### src/rtl/seven_seg_pkg.sv
// Shared definitions for the seven-segment display path.
//   - Glyph codes for the non-hex symbols (values 0..15 are hex digits 0..F).
//   - SEG_BLANK: all segments and the decimal point off (outputs are active-low).
//   - glyph_to_seg(): 5-bit glyph code plus decimal point -> active-low {a,b,c,d,e,f,g,dp}.
package seven_seg_pkg;

  localparam logic [4:0] GLY_MINUS = 5'd16;
  localparam logic [4:0] GLY_BLANK = 5'd17;
  localparam logic [4:0] GLY_E     = 5'd18;
  localparam logic [4:0] GLY_R     = 5'd19;

  localparam logic [7:0] SEG_BLANK = 8'hFF;

  // Codes 20..31 are reserved and render blank.
  function automatic logic [7:0] glyph_to_seg(input logic [4:0] glyph, input logic dp);
    logic [7:0] s;
    case (glyph)
      5'd0:      s = 8'h03;
      5'd1:      s = 8'h9F;
      5'd2:      s = 8'h25;
      5'd3:      s = 8'h0D;
      5'd4:      s = 8'h99;
      5'd5:      s = 8'h49;
      5'd6:      s = 8'h41;
      5'd7:      s = 8'h1F;
      5'd8:      s = 8'h01;
      5'd9:      s = 8'h09;
      5'd10:     s = 8'h11;
      5'd11:     s = 8'hC1;
      5'd12:     s = 8'h63;
      5'd13:     s = 8'h85;
      5'd14:     s = 8'h61;
      5'd15:     s = 8'h71;
      GLY_MINUS: s = 8'hFD;
      GLY_E:     s = 8'h61;
      GLY_R:     s = 8'hF5;
      default:   s = SEG_BLANK;
    endcase
    // The decimal point is independent of the glyph, so even a blank glyph can show it.
    return {s[7:1], s[0] & ~dp};
  endfunction

endpackage

### src/rtl/seven_seg_glyph_decoder.sv
// Combinational glyph decoder.
//   glyph : 5-bit glyph code
//   dp    : 1 = decimal point lit
//   seg   : active-low {a,b,c,d,e,f,g,dp}
module seven_seg_glyph_decoder
  import seven_seg_pkg::*;
(
  input  logic [4:0] glyph,
  input  logic       dp,
  output logic [7:0] seg
);

  assign seg = glyph_to_seg(glyph, dp);

endmodule

### src/rtl/seven_seg_scan_driver.sv
// Time-multiplexed N-digit seven-segment scan driver.
//   clk, rst     : clock and synchronous active-high reset
//   en           : 1 = drive the display, 0 = outputs dark while the scan keeps running
//   load         : strobe that captures glyphs/dp/lz_suppress into the shadow registers
//   glyphs       : 5-bit glyph per digit, digit i = glyphs[5*i+4:5*i], digit 0 rightmost
//   dp           : decimal point per digit, 1 = lit
//   lz_suppress  : 1 = blank leading zero glyphs (digit 0 is never blanked)
//   brightness   : PWM on-time, 0 = dimmest, all-ones = full
//   seg, an      : registered active-low segment and anode drives
//   frame_done   : one-cycle pulse when the active registers take the shadow contents
// Each digit owns DWELL cycles. Cycle 0 of a dwell keeps every anode off so the segment
// change for the new digit cannot ghost onto the neighbouring digit.
module seven_seg_scan_driver
  import seven_seg_pkg::*;
#(
  parameter int NUM_DIGITS = 4,
  parameter int CLK_HZ     = 100_000_000,
  parameter int FRAME_HZ   = 1_000,
  parameter int BRIGHT_W   = 3
) (
  input  logic                    clk,
  input  logic                    rst,
  input  logic                    en,
  input  logic                    load,
  input  logic [5*NUM_DIGITS-1:0] glyphs,
  input  logic [NUM_DIGITS-1:0]   dp,
  input  logic                    lz_suppress,
  input  logic [BRIGHT_W-1:0]     brightness,
  output logic [7:0]              seg,
  output logic [NUM_DIGITS-1:0]   an,
  output logic                    frame_done
);

  localparam int DWELL = CLK_HZ / (FRAME_HZ * NUM_DIGITS);
  localparam int CW    = (DWELL > 1) ? $clog2(DWELL) : 1;
  localparam int IW    = $clog2(NUM_DIGITS);

  if (DWELL < (1 << BRIGHT_W)) begin : g_bad_dwell
    $error("seven_seg_scan_driver: DWELL too short for BRIGHT_W brightness levels");
  end
  if (NUM_DIGITS < 2) begin : g_bad_digits
    $error("seven_seg_scan_driver: NUM_DIGITS must be at least 2");
  end

  logic [CW-1:0] dwell_cnt;
  logic [IW-1:0] digit_idx;

  logic [4:0]            shadow_glyph [NUM_DIGITS];
  logic [NUM_DIGITS-1:0] shadow_dp;
  logic                  shadow_lz;
  logic [4:0]            active_glyph [NUM_DIGITS];
  logic [NUM_DIGITS-1:0] active_dp;
  logic                  active_lz;

  logic dwell_wrap;
  logic frame_wrap;
  assign dwell_wrap = (dwell_cnt == CW'(DWELL - 1));
  assign frame_wrap = dwell_wrap && (digit_idx == IW'(NUM_DIGITS - 1));

  // Leading-zero mask: walk down from the top digit while glyphs are literal zero.
  logic [NUM_DIGITS-1:0] lz_blank;
  logic                  lz_run;
  always_comb begin
    // NOTE: every variable gets a default before any conditional path; otherwise a latch is inferred.
    lz_blank = '0;
    lz_run   = active_lz;
    for (int i = NUM_DIGITS - 1; i >= 1; i--) begin
      lz_run      = lz_run && (active_glyph[i] == 5'd0);
      lz_blank[i] = lz_run;
    end
  end

  logic [4:0] cur_glyph;
  logic       cur_dp;
  logic [7:0] cur_seg;
  assign cur_glyph = lz_blank[digit_idx] ? GLY_BLANK : active_glyph[digit_idx];
  assign cur_dp    = active_dp[digit_idx];

  seven_seg_glyph_decoder u_decoder (
    .glyph (cur_glyph),
    .dp    (cur_dp),
    .seg   (cur_seg)
  );

  // PWM on-window: dwell cycles 1..on_cycles, capped so the blanking cycle always survives.
  int  on_cycles;
  logic lit;
  always_comb begin
    on_cycles = ((int'(brightness) + 1) * DWELL) >> BRIGHT_W;
    if (on_cycles > DWELL - 1) on_cycles = DWELL - 1;
    lit = (dwell_cnt != '0) && (int'(dwell_cnt) <= on_cycles);
  end

  logic [NUM_DIGITS-1:0] digit_onehot;
  always_comb begin
    digit_onehot            = '0;
    digit_onehot[digit_idx] = 1'b1;
  end

  // NOTE: all clocked state uses non-blocking assignments so every register samples pre-edge values.
  always_ff @(posedge clk) begin
    if (rst) begin
      dwell_cnt  <= '0;
      digit_idx  <= '0;
      seg        <= SEG_BLANK;
      an         <= '1;
      frame_done <= 1'b0;
      // NOTE: these small glyph arrays are reset on purpose: the display must come up blank.
      for (int i = 0; i < NUM_DIGITS; i++) begin
        shadow_glyph[i] <= GLY_BLANK;
        active_glyph[i] <= GLY_BLANK;
      end
      shadow_dp <= '0;
      active_dp <= '0;
      shadow_lz <= 1'b0;
      active_lz <= 1'b0;
    end else begin
      frame_done <= frame_wrap;

      if (dwell_wrap) begin
        dwell_cnt <= '0;
        digit_idx <= (digit_idx == IW'(NUM_DIGITS - 1)) ? '0 : digit_idx + IW'(1);
      end else begin
        dwell_cnt <= dwell_cnt + CW'(1);
      end

      // Active takes the pre-load shadow, so a load on the boundary cycle shows a frame later.
      if (frame_wrap) begin
        active_glyph <= shadow_glyph;
        active_dp    <= shadow_dp;
        active_lz    <= shadow_lz;
      end

      if (load) begin
        for (int i = 0; i < NUM_DIGITS; i++) shadow_glyph[i] <= glyphs[5*i +: 5];
        shadow_dp <= dp;
        shadow_lz <= lz_suppress;
      end

      seg <= en ? cur_seg : SEG_BLANK;
      an  <= (en && lit) ? ~digit_onehot : '1;
    end
  end

endmodule

### config.mk
export PLATFORM = asap7
export DESIGN_NAME = seven_seg_scan_driver
export DESIGN_NICKNAME = d
export VERILOG_FILES = /design/src/rtl/seven_seg_pkg.sv /design/src/rtl/seven_seg_glyph_decoder.sv /design/src/rtl/seven_seg_scan_driver.sv
export SDC_FILE = /design/constraint.sdc
export NUM_CORES = 1
export LEC_CHECK = 0
export BUFFER_PORTS_ARGS = -buffer_cell BUFx3_ASAP7_75t_R
export CORE_MARGIN = 2.5
export CORE_UTILIZATION = 50
export CORNER = BC
export DETAILED_ROUTE_END_ITERATION = 16
export GPL_TIMING_DRIVEN = 0
export PLACE_DENSITY_LB_ADDON = 0.25
export SLEW_MARGIN = 15
export SYNTH_ARGS = -nofsm -noshare
export SYNTH_HDL_FRONTEND = slang
export SYNTH_SLANG_ARGS = --single-unit
### constraint.sdc
# times in ps, capacitances in fF
create_clock -name clk -period 310 [get_ports clk]
set_input_delay 62 -clock clk [delete_from_list [all_inputs] [get_ports clk]]
set_output_delay 62 -clock clk [all_outputs]
set_load 2 [all_outputs]
## Yosys cells after proc, flatten, opt, wreduce, memory -nomap -nowiden

Memories as Yosys holds them, arrays and structs flattened. A register that Yosys moved wholly into a read port is not among the register bits.
Index checks and enable logic that the tools add are counted.

| word-level totals | value |
|---|---|
| flip-flop bits (word level) | 80 |
| memory bits (read-only) | 224 |
| input bits | 32 |
| output and inout bits | 13 |
| logic and storage cells | 61 |
| memories | 1 |

| cells by class | value |
|---|---|
| add/subtract/negate cells | 3 |
| $mul | 1 |
| order comparisons | 5 |
| eq/ne operators | 2 |
| muxes and demuxes | 12 |
| bitwise operators | 6 |
| reductions and logical operators | 14 |

Memory list:

| name | depth | bits a word | rd ports | clocked after memory_dff | write ports | RTL line | text |
|---|---|---|---|---|---|---|---|
| (name not given) | 32 | 7 | 1 | 1 | 0 | seven_seg_pkg.sv:17 | `case (glyph)` |

Operator list:

| cell | number |
|---|---|
| <= comparator 16 x 32 -> 1 bit | 1 |
| > comparator 16 x 15 -> 1 bit, second input constant | 1 |
| multiplier 4 x 12 -> 16 bit, second input constant | 1 |
| 2-to-1 mux 16 bit | 1 |
| adder 15 x 1 -> 15 bit, second input constant | 1 |
| == test 15 bit, second input constant | 1 |
| logical NOT 5 bit | 3 |
| 2-to-1 mux 5 bit | 3 |
| nonzero test 15 bit | 1 |
| binary-select mux 5 bit (select 2 bit) | 1 |
| logical AND 1 bit | 7 |
| OR reduction 2 bit | 3 |
| adder 3 x 1 -> 4 bit, second input constant | 1 |
| binary-select mux 1 bit (select 2 bit) | 2 |
| NOT 4 bit | 1 |
| >= comparator 3 bit, second input constant | 1 |
| less-than comparator 2 x 3 -> 1 bit, second input constant | 1 |
| 2-to-1 mux 1 bit | 3 |
| NOT 1 bit | 3 |
| NOT 2 -> 3 bit | 1 |
| adder 2 x 1 -> 2 bit, second input constant | 1 |
| demux 1 bit (select 2 bit) | 1 |
| == test 2 bit, second input constant | 1 |
| >= comparator 2 x 1 -> 1 bit, second input constant | 1 |
| 2 further kinds | 2 |

## Longest topological paths before layout

| depth | value |
|---|---|
| depth in word-level cells | 9 |
| mapped depth | 10 |
| mapped depth without buffers | 7 |

## By module

Synthesis repeated with hierarchy kept, for this count alone.

| unflattened totals | value |
|---|---|
| cells, all modules | 473 |
| area total of the unflattened synthesis | 61.498 um^2 |

By module, submodules not included:

| module | instances | cells each | area an instance (um^2) | seq. area each (um^2) |
|---|---|---|---|---|
| seven_seg_scan_driver | 1 | 428 | 56.862 | 23.328 |
| seven_seg_glyph_decoder | 1 | 45 | 4.636 | 0.000 |

## Worst setup path after synthesis

No wires, ideal clock.

| timing path | value |
|---|---|
| path kind | register to register |
| start point | reg dwell_cnt[3] |
| end point | reg dwell_cnt[14] |
| setup time | 14.9 ps |
| data arrival time | 244.8 ps |
| required time | 295.1 ps |
| path slack | 50.3 ps |
| stages on the path, launching flop included | 9 |
| path buffers | 1 |
| clock period less this slack | 259.7 ps |
| path through | DFFHQNx1 -> BUFx6f -> OR4x2 -> OR4x2 -> OR4x2 -> OR3x2 -> OR3x2 -> XNOR2x1 -> AND2x4 |

| on the way | value |
|---|---|
| cells in the longest elaborated chain, start to end | 2 |
| elaborated cells on any way between the ends | 3 |
| those cells by class | add/sub (1); eq/ne (1); reduce/logical (1) |

RTL lines:

| element | RTL line | text |
|---|---|---|
| from (decl) | seven_seg_scan_driver.sv:45 | `logic [CW-1:0] dwell_cnt;` |
| from (signal assigned) | seven_seg_scan_driver.sv:124 | `dwell_cnt <= dwell_cnt + CW'(1);` |
| branches (longest 2 deep; another with adder 15 x 1 -> 15 bit) | n/a |  |

Parallel ways; which one is timed is not known.
A chain may end at the register's enable or synchronous reset.

## Worst setup path after layout

| timing path | value |
|---|---|
| start point | reg dwell_cnt[5] |
| end point | reg active_glyph[3] (netlist bit) |

| on the way | value |
|---|---|
| cells in the longest elaborated chain, start to end | 2 |

RTL lines:

| element | RTL line | text |
|---|---|---|
| == test 15 bit | seven_seg_scan_driver.sv:57 | `assign dwell_wrap = (dwell_cnt == CW'(DWELL - 1));` |
| logical AND 1 bit | seven_seg_scan_driver.sv:58 | `assign frame_wrap = dwell_wrap && (digit_idx == IW'(NUM_DIGITS - 1));` |
| to (signal assigned) | seven_seg_scan_driver.sv:129 | `active_glyph <= shadow_glyph;` |
| to (decl) | seven_seg_scan_driver.sv:51 | `logic [4:0] active_glyph [NUM_DIGITS];` |

No other way between the ends.

==> flow_metrics.env <==
export IMPL_io_buffer_count=43
export IMPL_postCtsHoldBufs=0
export IMPL_worst_path_max_fanout=10
export IMPL_core_area_um2=120.1
export IMPL_drive_above_1_share=0.3702
export IMPL_gp_congestion=0.5748
export IMPL_initial_core_util=0.5191
export IMPL_drc_errors=0
export IMPL_placementRows=40
export IMPL_vias_per_cell=7.002
export IMPL_synth_seq_cells=80
export IMPL_swShare=0.2391
export IMPL_yosysWarnings=2
export IMPL_synth_cell_types=42
export IMPL_dieArea_um2=261.4
export IMPL_num_antenna_cells=0
export IMPL_cts_root_buf="BUFx4"
export IMPL_cp_slowest_stage_delay_ps=39
export IMPL_fin_skew_ps=3.109
export IMPL_hold_violations=0
export IMPL_max_freq_mhz=3715
export IMPL_power_per_cell_area_mw_per_mm2=10680
export IMPL_num_vias=4362
export IMPL_grt_overflow_total=0
export IMPL_wire_per_inst_um=1.886
export IMPL_final_common_cell="DFFHQNx1"
export IMPL_hold_class="input pin to flip-flop"
export IMPL_clk_pin_slew_ps=18
export IMPL_rsz0062_at_grt="no"
export IMPL_max_vdd_ir_drop_v=0.006167
export IMPL_arrival_ps=304
export IMPL_cts_buffers=9
export IMPL_post_route_min_period_ps=269.2
export IMPL_dr_first_iter_drc_count=143
export IMPL_mostFrequentLayoutCells="DFFHQNx1 (80), NAND2x1 (57), BUFx3 (47)"
export IMPL_crit_required_ps=345
export IMPL_htreeDepth=3
export IMPL_ant_nets=0
export IMPL_setup_viol_count_final=0
export IMPL_max_slew_margin=0.7584
export IMPL_clock_sinks=80
export IMPL_syn_nets=518
export IMPL_netlist_area_um2=62.36
export IMPL_fin_tns_setup_ps=0
export IMPL_die_x_um=16.17
export IMPL_timing_final_crit_share=0.8684
export IMPL_p_int_mw=0.5699
export IMPL_drv_slew=0
export IMPL_max_cap_violations=0
export IMPL_status="completed"
export IMPL_io_pins=45
export IMPL_hpwl_um=934.3
export IMPL_postCtsSetupBuffers=0
export IMPL_area_growth_pct=12.48
export IMPL_seq_area_frac_synth=0.3741
export IMPL_final_area_um2=70.14
export IMPL_switchingPower_mw=0.1791
export IMPL_drtPass1Iterations=4
export IMPL_cpMaxStageDelayCell="BUFx2"
export IMPL_insertion_delay_ps=47
export IMPL_die_h_um=16.17
export IMPL_fin_util=0.5839
export IMPL_grt_pass1_vias=3965
export IMPL_syn_inst=486
export IMPL_dpl_instance_area_um2=68.45
export IMPL_totalWireLength_um=1175
export IMPL_p_leak_nw=47.69
export IMPL_comb_power_share=0.115
export IMPL_async_reset_ff_frac=0
export IMPL_cts_tree="built"
export IMPL_ys_flop_type="DFFHQNx1"
export IMPL_worstPathCellList="BUFx4 -> OR5x1 -> NOR2x1 -> AND4x2 -> AND3x1 -> NAND2x1 -> BUFx2 -> OAI22x1"
export IMPL_clockBufferDepth=2
export IMPL_grt_max_degree=13
export IMPL_track_usage=0.05427
export IMPL_worst_pin_slew_ps=77.30
export IMPL_clock_power_share=0.343
export IMPL_critPathKind="flip-flop to flip-flop"
export IMPL_pwr_share_seq=0.542
export IMPL_final_nets=572
export IMPL_ctsResizeCount=0
export IMPL_cp_start_kind="flip-flop"
export IMPL_grt_pass1_wl_um=1894
export IMPL_cp_end_kind="flip-flop"
export IMPL_syn_avg_cell_area_um2=0.1283
==> metal layers <==
layer  up-vias  GRT usage  wire length (µm)
M7           -          0                 0
M6           0          0                 0
M5           0    0.01711                38
M4          27    0.02500               127
M3         194    0.09524               513
M2        2334     0.1291               496
M1        1807          -                 -
==> final timing paths <==
check,from,to,slack (ps),cells after the start
worst max-delay path,dwell_cnt[5],active_glyph[3],41,8
worst min-delay path,glyphs[16],shadow_glyph[1],32,2
worst max register to register,dwell_cnt[5],active_glyph[3],41,8
worst min register to register,shadow_glyph[17],active_glyph[17],34,1
==> state kept, by name (all words and copies together), names as in the netlist, 2 cells and up <==
name,flops
dwell_cnt,15
digit_idx,2
shadow_dp,4
active_dp,4
active_glyph,20
seg,8
shadow_glyph,20
an,4
==> area by class of cell <==
class                   count  area, µm²
fillers                   669      49.99
multi-input cells         324      34.09
flip-flops and latches     80      23.33
repair buffers             43      3.762
plain buffers              37      2.960
well taps                  80      2.333
inverters                  45      1.983
clock buffers              12      1.545
clock inverters             2     0.1458
==> cell families (layout without fill, tap and decap cells) <==
| family | count (synthesis) | in the layout | share of synthesized area |
|---|---|---|---|
| adders and majority gates | 1 | 1 | 0.002104 |
| xor gates and xnor gates | 9 | 9 | 0.02338 |
| buffers and inverters | 82 | 139 | 0.07926 |
| DFF | 80 | 80 | 0.3741 |
| and+or+nand+nor | 168 | 168 | 0.2476 |
| AOI/OAI and AO/OA | 146 | 146 | 0.2736 |
==> worst max-delay path: cells and delay by family (launching register included) <==
family	cells	cell delay, ps
simple gates	5	135
buf+inv	2	64
compound gates	1	15
flops	1	35
==> through the flow <==
| step | hold WS, ps | std cells | power, mW | worst slack (ps) |
|---|---|---|---|---|
| 2_1_floorplan | 33.28 | 486 | 0.4862 | 50.32 |
| 5_1_grt | 29.21 | 623 | 0.7660 | 33.05 |
| 4_1_cts | 30.87 | 623 | 0.7518 | 42.26 |
| 3_3_place_gp | 35.11 | 609 | 0.5054 | 40.75 |
| 3_5_place_dp | 35.48 | 609 | 0.5066 | 39.02 |
| 6_report | 31.78 | 623 | 0.7491 | 40.79 |
==> power groups by stage <==
stage	logic (mW)	registers (mW)	clock network (mW)
global route	0.0901	0.406	0.270
global placement	0.0851	0.420	0
floorplan	0.0668	0.419	0
detailed placement	0.0861	0.420	0
CTS	0.0863	0.406	0.259
finish	0.0863	0.406	0.257
==> cell usage after synthesis, types with 9 or more instances <==
library cell / count / area share
AND3x1: 26 / 0.036
NAND2x1: 57 / 0.080
OAI22x1: 18 / 0.042
BUFx2: 29 / 0.034
DFFHQNx1: 80 / 0.37
OR2x2: 24 / 0.034
OAI21x1: 11 / 0.021
OA211x2: 33 / 0.062
OA21x2: 12 / 0.020
INVx1: 44 / 0.031
AND4x1: 10 / 0.016
AND2x2: 13 / 0.018
AOI22x1: 9 / 0.021
NOR2x1: 9 / 0.013
AO21x1: 44 / 0.062
OR3x1: 9 / 0.013
Power figures use the tool's default switching activity.
